This run uses the IHP SG13G2 PDK with a modified .lib file. The gates' delay, capacitance and power values were changed, so the results differ from those of the original IHP SG13G2. The other PDK files (.lef, .gds, wire RC) are unchanged.

--- config.mk ---
export PLATFORM = ihp-sg13g2
export DESIGN_NAME = twos_comp_deserializer
export DESIGN_NICKNAME = d
export VERILOG_FILES = /design/src/rtl/twos_comp_deserializer.sv
export SDC_FILE = /design/constraint.sdc
export NUM_CORES = 1
export LEC_CHECK = 0
export BUFFER_PORTS_ARGS = -buffer_cell sg13g2_buf_2
export CAP_MARGIN = 20
export CORE_AREA = 20 20 83 86
export CTS_BUF_LIST = sg13g2_buf_8
export DETAILED_ROUTE_END_ITERATION = 16
export DIE_AREA = 0 0 103 106
export LIB_FILES = /design/modified/sg13g2_stdcell_typ_1p20V_25C.lib
export PLACE_DENSITY_LB_ADDON = 0.2
export SETUP_SLACK_MARGIN = 0.15
export SLEW_MARGIN = 10
export SYNTH_ARGS = -nofsm -noshare
export SYNTH_HDL_FRONTEND = slang
export SYNTH_SLANG_ARGS = --single-unit
export TNS_END_PERCENT = 100
--- constraint.sdc ---
create_clock -name t_clock -period 3.05 [get_ports t_clock]
set_input_delay 0.915 -clock t_clock [delete_from_list [all_inputs] [get_ports t_clock]]
set_output_delay 0.915 -clock t_clock [all_outputs]
set_load 0.005 [all_outputs]
--- src/rtl/twos_comp_deserializer.sv ---
// Serial two's-complement receiver: undoes the complement LSB-first,
// assembles a WIDTH-bit word and hands it out over valid/ready.
module twos_comp_deserializer #(
   parameter int WIDTH = 4,
   parameter int CNT_W = 3
) (
   input  logic             t_clock,
   input  logic             r,
   input  logic             x,
   input  logic             x_valid,
   input  logic             x_start,
   output logic [WIDTH-1:0] word_out,
   output logic             word_valid,
   input  logic             word_ready,
   output logic             busy,
   output logic             frame_err,
   output logic             overrun
);

   typedef enum logic {
      IDLE,
      SHIFT
   } state_t;

   state_t           state;
   logic [CNT_W-1:0] count;
   logic             seen_one;
   logic [WIDTH-1:0] shreg;

   logic             d;
   logic             take;
   logic             last;
   logic [WIDTH-1:0] word_new;

   // Bits up to and including the first 1 pass through; later bits invert.
   assign d        = seen_one ? ~x : x;
   assign take     = (state == SHIFT) && x_valid && !x_start;
   assign last     = take && (count == CNT_W'(WIDTH - 1));
   assign word_new = {d, shreg[WIDTH-1:1]};

   always_ff @(posedge t_clock or negedge r) begin
      if (!r) begin
         state      <= IDLE;
         count      <= '0;
         seen_one   <= 1'b0;
         shreg      <= '0;
         word_out   <= '0;
         word_valid <= 1'b0;
         busy       <= 1'b0;
         frame_err  <= 1'b0;
         overrun    <= 1'b0;
      end else begin
         frame_err <= 1'b0;
         overrun   <= 1'b0;

         unique case (state)
            IDLE: begin
               if (x_valid && x_start) begin
                  shreg    <= {x, {(WIDTH-1){1'b0}}};
                  seen_one <= x;
                  count    <= CNT_W'(1);
                  state    <= SHIFT;
                  busy     <= 1'b1;
               end
            end
            SHIFT: begin
               if (x_valid && x_start) begin
                  frame_err <= 1'b1;
                  shreg     <= {x, {(WIDTH-1){1'b0}}};
                  seen_one  <= x;
                  count     <= CNT_W'(1);
               end else if (x_valid) begin
                  shreg    <= word_new;
                  seen_one <= seen_one | x;
                  count    <= count + CNT_W'(1);
                  if (last) begin
                     state <= IDLE;
                     busy  <= 1'b0;
                     count <= '0;
                  end
               end
            end
            default: begin
               state <= IDLE;
               busy  <= 1'b0;
            end
         endcase

         // A full, unread output slot wins over a newly completed frame.
         if (last) begin
            if (word_valid && !word_ready) begin
               overrun <= 1'b1;
            end else begin
               word_out   <= word_new;
               word_valid <= 1'b1;
            end
         end else if (word_valid && word_ready) begin
            word_valid <= 1'b0;
         end
      end
   end

endmodule

--- ihp-sg13g2_excerpts/config.mk ---
# Some lines of ihp-sg13g2/config.mk
# The design's config.mk overrides what is set with ?=.
export DONT_USE_CELLS += \
sg13g2_lgcp_1 \
sg13g2_sighold \
sg13g2_slgcp_1 \
sg13g2_dfrbp_2
export MIN_ROUTING_LAYER    ?= Metal2
export MAX_ROUTING_LAYER    ?= Metal5
--- ihp-sg13g2_excerpts/tech.lef ---
# Some lines of ihp-sg13g2/lef/sg13g2_tech.lef
LAYER Metal1
  TYPE ROUTING ;
  DIRECTION HORIZONTAL ;
  PITCH 0.42 ;
  WIDTH 0.16 ;
END Metal1
LAYER Metal2
  TYPE ROUTING ;
  DIRECTION VERTICAL ;
  PITCH 0.48 ;
  WIDTH 0.20 ;
END Metal2
LAYER Metal3
  TYPE ROUTING ;
  DIRECTION HORIZONTAL ;
  PITCH 0.42 ;
  WIDTH 0.20 ;
END Metal3
LAYER Metal4
  TYPE ROUTING ;
  DIRECTION VERTICAL ;
  PITCH 0.48 ;
  WIDTH 0.20 ;
END Metal4
LAYER Metal5
  TYPE ROUTING ;
  DIRECTION HORIZONTAL ;
  PITCH 0.42 ;
  WIDTH 0.20 ;
END Metal5
# Some lines of ihp-sg13g2/lef/sg13g2_stdcell.lef
SITE CoreSite
  CLASS CORE ;
  SIZE 0.48 BY 3.78 ;
END CoreSite
--- ihp-sg13g2_excerpts/setRC.tcl ---
# Some lines of ihp-sg13g2/setRC.tcl
# Resistance in kohm and capacitance in pF, per um of wire. Final timing uses extracted values instead.
set_layer_rc -layer Metal2 -resistance 2.53519E-03 -capacitance 1.69121E-04
set_layer_rc -layer Metal3 -resistance 1.54329E-03 -capacitance 1.82832E-04
set_layer_rc -layer Metal4 -resistance 6.31424E-04 -capacitance 1.66454E-04
set_layer_rc -layer Metal5 -resistance 6.84051E-04 -capacitance 8.57431E-05
set_wire_rc -signal -resistance 2.07259E-03 -capacitance 1.73072E-04
set_wire_rc -clock -resistance 2.48603E-03 -capacitance 1.44812E-04
--- ihp-sg13g2_excerpts/modified/cells.lib ---
/* Modified .lib (not the original IHP SG13G2 values) */
/* Excerpt of the modified library that the flow read. It holds, for a selection of cell families,
   the type with the most total area after synthesis of run 1. Some cells of the worst setup path
   after layout of run 1 are included. Some of that path's arcs have their delay table, with only
   the index points near the path's slews and loads. Where several tables fit an arc's edges, the
   slowest sets its delay; tables that set no delay on this path are left out. Further tables are
   examples, with their first few index points only. Everything else is left out. */
/* /design/modified/sg13g2_stdcell_typ_1p20V_25C.lib (modified) */
library (sg13g2_stdcell_typ_1p20V_25C) {
  delay_model : table_lookup;
  capacitive_load_unit (1,pf);
  leakage_power_unit : "1pW";
  time_unit : "1ns";
  voltage_unit : "1V";
  input_threshold_pct_fall : 50;
  input_threshold_pct_rise : 50;
  nom_voltage : 1.2;
  output_threshold_pct_fall : 50;
  output_threshold_pct_rise : 50;
  slew_lower_threshold_pct_fall : 20;
  slew_lower_threshold_pct_rise : 20;
  slew_upper_threshold_pct_fall : 80;
  slew_upper_threshold_pct_rise : 80;
  power_lut_template (POWER_7x7ds1) {
    variable_1 : input_transition_time;
    variable_2 : total_output_net_capacitance;
  }
  lu_table_template (TIMING_DELAY_7x7ds1) {
    variable_1 : input_net_transition;
    variable_2 : total_output_net_capacitance;
  }
  power_lut_template (passive_POWER_7x1ds1) {
    variable_1 : input_transition_time;
  }
  cell (sg13g2_a21oi_1) {
    area : 9.072;
    cell_leakage_power : 139.662;
    pin (Y) {
      direction : "output";
      function : "!((A1*A2)+B1)";
      timing () {
        related_pin : "A1";
        timing_sense : negative_unate;
        timing_type : combinational;
        cell_rise (TIMING_DELAY_7x7ds1) {
          index_1 ("0.0186, 0.0966");
          index_2 ("0.001, 0.0234, 0.039");
          values ( \
            "0.0520703, 0.19836, 0.298297", \
            "0.0806391, 0.23439, 0.334797" \
          );
        }
      }
    }
    pin (A1) {
      direction : "input";
      capacitance : 0.00301392;
    }
    pin (A2) {
      direction : "input";
      capacitance : 0.00304949;
    }
    pin (B1) {
      direction : "input";
      capacitance : 0.00287829;
    }
  }
  cell (sg13g2_and2_1) {
    area : 9.072;
    cell_leakage_power : 202.287;
    pin (X) {
      direction : "output";
      function : "(A*B)";
      timing () {
        related_pin : "A";
        timing_sense : positive_unate;
        timing_type : combinational;
        cell_rise (TIMING_DELAY_7x7ds1) {
          index_1 ("0.0186, 0.0966");
          index_2 ("0.001, 0.0234");
          values ( \
            "0.0749162, 0.152643", \
            "0.111291, 0.190117" \
          );
        }
      }
    }
    pin (A) {
      direction : "input";
      capacitance : 0.00353416;
    }
    pin (B) {
      direction : "input";
      capacitance : 0.00352521;
    }
  }
  cell (sg13g2_buf_2) {
    area : 9.072;
    pin (X) {
      direction : "output";
      function : "A";
      timing () {
        related_pin : "A";
        timing_sense : positive_unate;
        timing_type : combinational;
        cell_rise (TIMING_DELAY_7x7ds1) {
          index_1 ("0.0186, 0.0966");
          index_2 ("0.001, 0.0468");
          values ( \
            "0.0661606, 0.148918", \
            "0.11034, 0.194373" \
          );
        }
      }
    }
    pin (A) {
      direction : "input";
      capacitance : 0.00358839;
    }
  }
  cell (sg13g2_dfrbpq_1) {
    area : 48.9888;
    cell_leakage_power : 418.623;
    pin (Q) {
      direction : "output";
      function : "IQ";
      timing () {
        related_pin : "CLK";
        timing_sense : non_unate;
        timing_type : rising_edge;
        cell_rise (TIMING_DELAY_7x7ds1) {
          index_1 ("0.0186, 0.0966, 0.174");
          index_2 ("0.001, 0.0234");
          values ( \
            "0.27042, 0.383292", \
            "0.335418, 0.449284", \
            "0.379825, 0.493482" \
          );
        }
      }
    }
    pin (CLK) {
      direction : "input";
      capacitance : 0.00282507;
      internal_power () {
        rise_power (passive_POWER_7x1ds1) {
          index_1 ("0.0186, 0.0966");
          values ( \
            "0.0209889, 0.0202549" \
          );
        }
      }
    }
    pin (D) {
      direction : "input";
      capacitance : 0.00144801;
    }
    pin (RESET_B) {
      direction : "input";
      capacitance : 0.00518839;
    }
    ff (IQ,IQN) {
      clear : "RESET_B'";
      clocked_on : "CLK";
      next_state : "D";
    }
  }
  cell (sg13g2_inv_1) {
    area : 5.4432;
    cell_leakage_power : 78.754;
    pin (Y) {
      direction : "output";
      function : "!(A)";
      timing () {
        related_pin : "A";
        timing_sense : negative_unate;
        timing_type : combinational;
        cell_rise (TIMING_DELAY_7x7ds1) {
          index_1 ("0.0186, 0.0966");
          index_2 ("0.001, 0.0234, 0.039");
          values ( \
            "0.0242663, 0.100178, 0.151202", \
            "0.0470034, 0.150307, 0.203364" \
          );
        }
      }
    }
    pin (A) {
      direction : "input";
      capacitance : 0.00341227;
    }
  }
  cell (sg13g2_mux2_1) {
    area : 18.144;
    cell_leakage_power : 344.875;
    pin (X) {
      direction : "output";
      function : "(!S*A0)+(S*A1)";
      timing () {
        related_pin : "S";
        timing_sense : negative_unate;
        timing_type : combinational;
        when : "(A0 * !A1)";
        cell_fall (TIMING_DELAY_7x7ds1) {
          index_1 ("0.3294, 0.6408");
          index_2 ("0.001, 0.0234");
          values ( \
            "0.353576, 0.457826", \
            "0.424099, 0.528387" \
          );
        }
      }
      internal_power () {
        related_pin : "S";
        rise_power (POWER_7x7ds1) {
          index_1 ("0.0186, 0.0966");
          index_2 ("0.001, 0.0234");
          values ( \
            "0.0172459, 0.017969", \
            "0.0170723, 0.0177588" \
          );
        }
      }
    }
    pin (A0) {
      direction : "input";
      capacitance : 0.00380935;
    }
    pin (A1) {
      direction : "input";
      capacitance : 0.00395192;
    }
    pin (S) {
      direction : "input";
      capacitance : 0.00691892;
    }
  }
  cell (sg13g2_nand2b_1) {
    area : 9.072;
    cell_leakage_power : 133.763;
    pin (Y) {
      direction : "output";
      function : "!(!A_N*B)";
      timing () {
        related_pin : "B";
        timing_sense : negative_unate;
        timing_type : combinational;
        cell_fall (TIMING_DELAY_7x7ds1) {
          index_1 ("0.0966, 0.174, 0.3294");
          index_2 ("0.001, 0.0234, 0.039");
          values ( \
            "0.0825783, 0.226754, 0.314343", \
            "0.101825, 0.268422, 0.360376", \
            "0.12691, 0.33719, 0.440412" \
          );
        }
      }
    }
    pin (A_N) {
      direction : "input";
      capacitance : 0.00275788;
    }
    pin (B) {
      direction : "input";
      capacitance : 0.00372121;
    }
  }
  cell (sg13g2_nor2_1) {
    area : 7.2576;
    cell_leakage_power : 135.995;
    pin (Y) {
      direction : "output";
      function : "!(A+B)";
    }
    pin (A) {
      direction : "input";
      capacitance : 0.00407451;
    }
    pin (B) {
      direction : "input";
      capacitance : 0.00391154;
    }
  }
  cell (sg13g2_nor4_2) {
    area : 21.7728;
    pin (Y) {
      direction : "output";
      function : "!(A+B+C+D)";
      timing () {
        related_pin : "C";
        timing_sense : negative_unate;
        timing_type : combinational;
        cell_rise (TIMING_DELAY_7x7ds1) {
          index_1 ("0.174, 0.3294, 0.6408");
          index_2 ("0.001, 0.0468");
          values ( \
            "0.201863, 0.642052", \
            "0.237017, 0.717842", \
            "0.283574, 0.85503" \
          );
        }
      }
    }
    pin (A) {
      direction : "input";
      capacitance : 0.0077169;
    }
    pin (B) {
      direction : "input";
      capacitance : 0.00766099;
    }
    pin (C) {
      direction : "input";
      capacitance : 0.00760056;
    }
    pin (D) {
      direction : "input";
      capacitance : 0.00741552;
    }
  }
  cell (sg13g2_o21ai_1) {
    area : 9.072;
    cell_leakage_power : 182.362;
    pin (Y) {
      direction : "output";
      function : "!((A1+A2)*B1)";
      timing () {
        related_pin : "A1";
        timing_sense : negative_unate;
        timing_type : combinational;
        cell_rise (TIMING_DELAY_7x7ds1) {
          index_1 ("0.0186, 0.0966, 0.174");
          index_2 ("0.001, 0.0234");
          values ( \
            "0.0995938, 0.333204", \
            "0.142069, 0.381488", \
            "0.169687, 0.42281" \
          );
        }
      }
      internal_power () {
        related_pin : "B1";
        rise_power (POWER_7x7ds1) {
          index_1 ("0.0186, 0.0966");
          index_2 ("0.001, 0.0234, 0.039");
          values ( \
            "0.00274456, 0.00357685, 0.00356449", \
            "0.00249601, 0.00319434, 0.0032575" \
          );
        }
      }
    }
    pin (A1) {
      direction : "input";
      capacitance : 0.00354013;
    }
    pin (A2) {
      direction : "input";
      capacitance : 0.00350763;
    }
    pin (B1) {
      direction : "input";
      capacitance : 0.00337011;
    }
  }
  cell (sg13g2_or3_2) {
    area : 14.5152;
    cell_leakage_power : 134.604;
    pin (X) {
      direction : "output";
      function : "(A+B+C)";
      timing () {
        related_pin : "A";
        timing_sense : positive_unate;
        timing_type : combinational;
        cell_rise (TIMING_DELAY_7x7ds1) {
          index_1 ("0.0186, 0.0966");
          index_2 ("0.001, 0.0468");
          values ( \
            "0.116916, 0.232558", \
            "0.185645, 0.302396" \
          );
        }
      }
    }
    pin (A) {
      direction : "input";
      capacitance : 0.00302526;
    }
    pin (B) {
      direction : "input";
      capacitance : 0.0029502;
    }
    pin (C) {
      direction : "input";
      capacitance : 0.00280415;
    }
  }
  cell (sg13g2_xor2_1) {
    area : 14.5152;
    cell_leakage_power : 182.969;
    pin (X) {
      direction : "output";
      function : "(A^B)";
      timing () {
        related_pin : "A";
        timing_sense : non_unate;
        timing_type : combinational;
        cell_rise (TIMING_DELAY_7x7ds1) {
          index_1 ("0.0186, 0.0966");
          index_2 ("0.001, 0.0234");
          values ( \
            "0.0763441, 0.247867", \
            "0.113541, 0.290897" \
          );
        }
      }
    }
    pin (A) {
      direction : "input";
      capacitance : 0.00798593;
    }
    pin (B) {
      direction : "input";
      capacitance : 0.0071385;
    }
  }
}
# results with the modified .lib
# Yosys cells after proc, flatten, opt, wreduce, memory -nomap -nowiden
# Cells that the tools add are included.
[word_totals]
register_bits = 17
latchBits = 0
mem_bits_rw = 0
rom_bits = 0
memories = 0
[classes]
addsub = 1
multipliers = 0
div = 0
magnitude_cmp = 0
eq_ne = 7
n_shift = 0
muxes = 30
bitwise = 4
reduce_logical = 13
[op_table]
columns = ["operator", "n"]
rows = [
  ["$mux 1", 18],
  ["$mux 3", 4],
  ["$mux 4", 3],
  ["$ne 2x2->1 const B", 4],
  ["$pmux 4 s2", 1],
  ["$logic_and 1x1->1", 6],
  ["$pmux 1 s2", 3],
  ["$pmux 3 s2", 1],
  ["$reduce_and 2->1", 3],
  ["$reduce_and 4->1", 1],
  ["$add 3x1->3 const B", 1],
  ["$eq 3x2->1 const B", 1],
  ["$ne 3x2->1 const B", 1],
  ["$not 1->1", 3],
  ["$logic_not 1->1", 2],
  ["$ne 2x1->1 const B", 1],
  ["$reduce_bool 2->1", 1],
  ["$or 1x1->1", 1],
]

# Longest topological paths before layout
# Gate-level depths: netlist of run 1.
[logic_depth]
word_depth = 7
ltp_mapped = 3

# Least setup slack after synthesis of run 1
# No wires, ideal clock.
[synth_path]
kind = "input to register"
startpoint = "input x_start"
endpoint = "register word_out[0]"
setup_ns = 0.224
arrival_ns = 1.925
required_time_ns = 2.826
path_slack_ns = 0.901
cell_stages = 3
path_buffers = 0
cell_sequence = "nand2b_1 > nor4_2 > mux2_1"
[synth_between]
elab_chain_len = 4
[synth_rtl]
columns = ["element", "line", "source"]
rows = [
  ["start, declared", "11", "input logic x_start,"],
  ["$logic_not 1->1", "37", "assign take = (state == SHIFT) && x_valid && !x_start;"],
  ["$logic_and 1x1->1", "37", ""],
  ["$logic_and 1x1->1", "38", "assign last = take && (count == CNT_W'(WIDTH - 1));"],
  ["$reduce_and 2->1 (no source line)", "--", ""],
  ["end signal, assigned", "94", "word_out <= word_new;"],
  ["end, declared", "12", "output logic [WIDTH-1:0] word_out,"],
]
# Every way passes these cells.
# A chain may end at the register's enable or synchronous reset.

# Worst setup path in the final report of run 1
[layout_path]
startpoint = "input x_valid"
endpoint = "register word_out[2]"
[layout_between]
elab_chain_len = 4
[layout_rtl]
columns = ["element", "line", "source"]
rows = [
  ["start, declared", "10", "input logic x_valid,"],
  ["$logic_and 1x1->1 (2 in a row)", "37", ""],
  ["$logic_and 1x1->1", "38", ""],
  ["$reduce_and 2->1 (no source line)", "--", ""],
]
# Every way passes these cells.

# Use of the excerpt's cells after synthesis of run 1
[synth_cell_usage]
columns = ["lib_cell", "n", "area_um2"]
rows = [
  ["dfrbpq_1", 16, 783.8],
  ["mux2_1", 5, 90.7],
  ["o21ai_1", 7, 63.5],
  ["nand2b_1", 5, 45.4],
  ["inv_1", 7, 38.1],
  ["nor2_1", 4, 29.0],
  ["or3_2", 2, 29.0],
  ["a21oi_1", 3, 27.2],
  ["nor4_2", 1, 21.8],
  ["xor2_1", 1, 14.5],
  ["and2_1", 1, 9.1],
  ["types not in the excerpt (8)", 14, 134.2],
  ["total", 66, 1286.3],
]

# Slew, load and delay along the final worst setup path of run 1
# Extracted parasitics: loads include the wires, and delays are computed at the effective capacitance, not at the whole load.
[layout_launch]
kind = "input to register"
port_arrival_ns = 0.9150
[layout_path_arcs]
columns = ["lib_cell", "arc", "edge_in_out", "wire_delay_in_ns", "input_transition_ns", "fanout", "load_pF", "cell_delay_ns"]
rows = [
  ["buf_2", "A -> X", "rise -> rise", 0.0000, 0.0001, 8, 0.0366, 0.1194],
  ["nand2b_1", "B -> Y", "rise -> fall", 0.0004, 0.0979, 4, 0.0233, 0.2267],
  ["nor4_2", "C -> Y", "fall -> rise", 0.0004, 0.1964, 4, 0.0380, 0.5669],
  ["mux2_1", "S -> X", "rise -> fall", 0.0006, 0.5805, 1, 0.0029, 0.4193],
]
[layout_path_end]
arrival_ns = 2.2488
required_time_ns = 3.0050
path_slack_ns = 0.7562

# results with the modified .lib
==> flow_summary.yaml, run 1 <==
floorplan:
  die_w_um: 103
  rows: 16
  initial_utilization: 0.3409
  fp.dieH_um: 106
  num_tap_cells: 0
  core_um2: 3774
  dieArea_um2: 10920
  ios: 14
synthesis:
  synth_mux_area_frac: 0.07053
  synthTopCellsByArea: "dfrbpq_1, mux2_1, o21ai_1, nand2b_1, inv_1"
  synth_comb_area_leader: "simple AND/OR/NAND/NOR gates"
  synthTopCellsByCount: "dfrbpq_1, inv_1, o21ai_1"
  synthSimpleGateAreaFrac: 0.1707
  synth_compound_area_frac: 0.1086
  synth-xor-area-share: 0.01128
  post_synth.cell_area_avg_um2: 19.49
  synth_top_area_frac: 0.6093
  synth_flop_cell: "dfrbpq_1"
  synth.most_common_cell: "dfrbpq_1"
  ys_ff_latch: 16
  yosysTopAreaCell: "dfrbpq_1"
  ys_warn_count: 1
  yosysSeqAreaShare: 0.6093
  syn-num-nets: 72
  synthDistinctLibCells: 19
  netlist_instances: 66
  syn-cell-area_um2: 1286
global_routing:
  grt_usage: 0.02928
  grt_pass1_vias: 557
  grt_max_degree: 9
  antenna_found_initial: 0
  grt_pass1_wl_um: 3268
  grt_overflow: 0
sta:
  rsz0062_at_grt: "no"
  fin_crit_ns: 2.294
  clock.fmax_mhz: 436.0
  hold_viol_final: 0
  tns_ns: 0
  min_period_over_period: 0.7521
  drv_fanout: 0
  slew_viol_final: 0
  max-slew-margin-rel: 0.7685
  worst_pin_slew_ns: 0.5805
  setup_slack_ns: 0.7562
  finalSetupViolations: 0
  fin_skew_ns: 0.001057
final_layout:
  layout.cells.non_filler: 87
  num_antenna_cells: 0
  design_area_um2: 1544
  final_nets: 95
  syn_to_final_growth_pct: 20.03
  n_fill_cell: 241
  drive_gt1_frac: 0.2414
pwr:
  intPower_mw: 0.9471
  p_total_mw: 1.091
  pwr-share-clk: 0.205
  p_sw_mw: 0.1436
  power_density_nw_per_um2: 706.5
  power.static_leakage_nw: 229.7
  ir_drop_uv: 6399
  switching_share: 0.1317
  combPwrFrac: 0.127
  pwr-share-seq: 0.668
critical_path:
  crit_arrival_ns: 2.25
  startpoint_type: "primary input"
  cp_max_fo: 8
  r2r_end: "word_out[2]"
  ff2ff_path_depth: 3
  worstPathRequired_ns: 3.01
  critPathKind: "in -> reg"
  rr_startpoint: "state"
  critPathLaunch: "x_valid"
  reg2reg_slack_ns: 0.98
  critPathCaptureType: "register"
route:
  wl_per_cell_um: 22.79
  drc: 0
  ant_nets: 0
  firstDrtPassIters: 4
  route.vias.total: 511
  vias_per_cell: 5.874
  drt_wl_total_um: 1983
  drt_iter0_drc: 18
clocking:
  cts-root-buf: "buf_8"
  clk_pin_slew_ns: 0.03
  clock_latency_ns: 0.17
  cts_made_buffers: 5
  clock_sinks: 16
  cts_hold_buf: 0
  cts_resized: 0
  post-cts-setup-buffers: 0
  clockBufferDepth: 2
  cts_tree: "done"
  h-tree-depth: 2
placement:
  dpl.cell_count: 82
  dpl.hpwl_um: 1522
  pre_cts_slack_ns: 0.5859
  gp_congestion: 0.4736
  port_buffers: 13
  placed_area_um2: 1426
worst_hold_path:
  hold_path_depth: 1
  min_path_type: "reg -> reg"
  min_delay_worst_endpoint: "busy"
  min_from: "busy"
run_status:
  status: "complete, no violations"
flow_run:
  max-cap-violations: 0
==> how the worst max path moves through the flow <==
stage	to	slack, ns	depth (start not counted)
3_5_place_dp	word_out[2]	0.59	4
6_report	word_out[2]	0.76	4
5_1_grt	word_out[2]	0.68	4
4_1_cts	word_out[2]	0.76	4
3_3_place_gp	word_out[3]	0.68	4
2_1_floorplan	word_out[0]	0.90	3
==> layer usage <==
| metal | vias to the layer above | global-route usage | wire, um |
|---|---|---|---|
| Metal5 | - | 0 | 0 |
| Metal2 | 226 | 0.06851 | 1022 |
| Metal3 | 2 | 0.05102 | 954 |
| Metal4 | 0 | 0 | 6 |
| Metal1 | 283 | - | - |
==> power groups by stage <==
stage	Clock (mW)	Sequential [mW]	Combinational, mW
global placement	0	0.735	0.141
finish	0.224	0.729	0.138
global route	0.237	0.736	0.151
detailed placement	0	0.735	0.140
floorplan	0	0.728	0.0905
CTS	0.229	0.730	0.141
==> metrics by stage <==
stage	hold slack [ns]	util
final	0.4895	0.4091
after global routing	0.5134	0.4091
after CTS	0.4970	0.4091
after detailed placement	0.4832	0.3779
after global placement	0.4721	0.3779
after floorplan	0.4642	-
==> cells in the final DEF, fill, tap and decap left out <==
| cell | n |
|---|---|
| xor2_1 | 1 |
| mux2_1 | 5 |
| nor3_1 | 1 |
| inv_1 | 7 |
| nor2b_1 | 2 |
| o21ai_1 | 7 |
| a21oi_1 | 3 |
| buf_8 | 5 |
| nand2b_1 | 5 |
| buf_1 | 3 |
| nand3_1 | 1 |
| and2_1 | 1 |
| nand2_1 | 5 |
| nor2_1 | 4 |
| a21o_1 | 1 |
| dfrbpq_1 | 16 |
| nor4_2 | 1 |
| nand3b_1 | 1 |
| or3_2 | 2 |
| a22oi_1 | 2 |
| buf_2 | 13 |
| a221oi_1 | 1 |
==> final cells by class <==
| class | instances | area [um2] | share of cell area |
|---|---|---|---|
| clock buffers | 5 | 117.9 | 0.07638 |
| flip-flops and latches | 16 | 783.8 | 0.5076 |
| multi-input cells | 43 | 464.5 | 0.3008 |
| inverters | 7 | 38.10 | 0.02468 |
| repair buffers | 16 | 139.7 | 0.09048 |
==> registers in the layout (all words and copies together), names as in the netlist <==
name        flops
busy            1
count           3
frame_err       1
overrun         1
seen_one        1
shreg           3
state           1
word_out        4
word_valid      1
==> worst max-delay path, stage by stage <==
cell	delay (ns)
buf_2	0.12
nand2b_1	0.23
nor4_2	0.57
mux2_1	0.42
==> kinds of logic (layout without fill, tap and decap cells) <==
logic type,Yosys count,count (layout)
simple gates,23,23
flops,16,16
compound gates,14,14
buf+inv,7,28
mux,5,5
xor+xnor,1,1
(Power assumes the default switching activity.)
==> inputs of run 2 (changes only) <==
==> constraint.sdc (replaced) <==
create_clock -name t_clock -period 2.2 [get_ports t_clock]
set_input_delay 0.66 -clock t_clock [delete_from_list [all_inputs] [get_ports t_clock]]
set_output_delay 0.66 -clock t_clock [all_outputs]
set_load 0.005 [all_outputs]
# results with the modified .lib
==> run 2 against run 1 <==
Compared with the run above:
- worst setup slack got worse by 0.42 ns
- clock skew rose by 0.0027 ns
- sequential power rose by 37%
- clock-buffer cell count did not move
- final area rose by 1.4%
- die area did not move
- first-iteration DRC count rose by 28%
- hold slack got worse by 0.0055 ns
- flip-flop and latch count did not move
- routed wire length rose by 3.9%
- combinational power rose by 49%
- critical endpoint is now word_out[3]
- largest cell class unchanged
- largest power group unchanged
- highest routed layer unchanged
==> flow_summary.yaml, run 2 (synthesis results as in run 1) <==
run_status:
  status: "complete, no violations"
sta:
  drv_fanout: 0
  worst_pin_slew_ns: 0.4939
  min_period_over_period: 0.8483
  setup_slack_ns: 0.3338
  fin_crit_ns: 1.866
  slew_viol_final: 0
  hold_viol_final: 0
  rsz0062_at_grt: "no"
  clock.fmax_mhz: 535.8
  tns_ns: 0
  finalSetupViolations: 0
  max-slew-margin-rel: 0.8030
  fin_skew_ns: 0.003805
global_routing:
  antenna_found_initial: 0
  grt_pass1_wl_um: 3326
  grt_max_degree: 9
  grt_usage: 0.02996
  grt_pass1_vias: 566
  grt_overflow: 0
worst_hold_path:
  min_path_type: "reg -> reg"
route:
  wl_metal3_um: 959
  wl_metal4_um: 9
  drc: 0
  vias_per_cell: 5.600
  wl_metal2_um: 1091
  drt_wl_total_um: 2060
  firstDrtPassIters: 3
  wl_per_cell_um: 22.89
  drt_iter0_drc: 23
  ant_nets: 0
  route.vias.total: 504
final_layout:
  utilization: 0.4149
  drive_gt1_frac: 0.2333
  n_fill_cell: 246
  design_area_um2: 1566
  final_nets: 98
  largest_reg_flops: 4
  final_cell_mix: "dfrbpq_1, buf_2, inv_1, o21ai_1, buf_1"
  syn_to_final_growth_pct: 21.72
  reg_top3: "word_out: 4 flops, count: 3 flops, shreg: 3 flops"
  regMostFlops: "word_out"
  num_antenna_cells: 0
  final_common_cell: "dfrbpq_1"
clocking:
  clock_latency_ns: 0.18
  cts_hold_buf: 0
  cts-root-buf: "buf_8"
  cts_resized: 0
  clockBufferDepth: 2
  cts_tree: "done"
  clk_pin_slew_ns: 0.03
  h-tree-depth: 2
  cts_made_buffers: 5
  post-cts-setup-buffers: 0
  clock_sinks: 16
floorplan:
  num_tap_cells: 0
  initial_utilization: 0.3409
  dieArea_um2: 10920
  core_um2: 3774
  fp.dieH_um: 106
  rows: 16
  ios: 14
  die_w_um: 103
critical_path:
  crit_chain: "buf_2 > nand2b_1 > nor4_2 > mux2_1"
  worst_path_max_delay_cell: "nor4_2"
  critPathCaptureType: "register"
  worstPathRequired_ns: 2.16
  slowest_delay_ns: 0.48
  critical_path.top_delay_family: "simple AND/OR/NAND/NOR gates"
  cp_max_fo: 8
  path_buf_inv: 1
  critPathKind: "in -> reg"
  startpoint_type: "primary input"
  crit_arrival_ns: 1.82
placement:
  dpl.hpwl_um: 1617
  pre_cts_slack_ns: 0.1448
  gp_congestion: 0.4736
  port_buffers: 13
  placed_area_um2: 1448
flow_run:
  max-cap-violations: 0
pwr:
  ir_drop_uv: 6272
  power.static_leakage_nw: 225.4
  power_density_nw_per_um2: 970.6
## run 2: per-layer routing
layer   vias up  share of wire  track usage
Metal4        0         0.0044            0
Metal5        -              0            0
Metal1      288              -            -
Metal2      214           0.53      0.07126
Metal3        2           0.47      0.05135
## run 2: stage by stage
stage | cells | hold slack [ns] | power [mW]
after CTS | 90 | 0.4909 | 1.532
after detailed placement | 85 | 0.4804 | 1.223
after floorplan | 66 | 0.4642 | 1.134
after global routing | 90 | 0.5058 | 1.570
final | 90 | 0.4839 | 1.520
after global placement | 85 | 0.4714 | 1.221
## run 2: layout make-up
type                            count  area [um2]  share of cell area
Clock buffer                        5       117.9             0.07532
Timing Repair Buffer               19       161.5              0.1031
Inverter                            7       38.10             0.02433
Multi-Input combinational cell     43       464.5              0.2966
Sequential cell                    16       783.8              0.5006
## run 2: worst reg2reg max path: stages (launching register included)
cell and delay [ns]:
dfrbpq_1 0.37, nand3_1 0.23, nor4_2 0.52, mux2_1 0.40
## run 2: worst paths after layout
kind                                from          end  slack (ns)  cells past startpoint
worst min-delay path                busy         busy        0.48                      1
max in group asynchronous              r  word_out[1]        1.04                      2
min in group asynchronous              r     seen_one        0.75                      1
worst max-delay path             x_valid  word_out[3]        0.33                      4
worst max register to register  count[1]  word_out[3]        0.45                      3
worst min register to register      busy         busy        0.48                      1
## run 2: report_power, final
| group | internal, mW | total, mW | switching (mW) |
|---|---|---|---|
| Clock | 0.223 | 0.310 | 0.0863 |
| Combinational | 0.130 | 0.206 | 0.0755 |
| Sequential | 0.965 | 1.00 | 0.0393 |
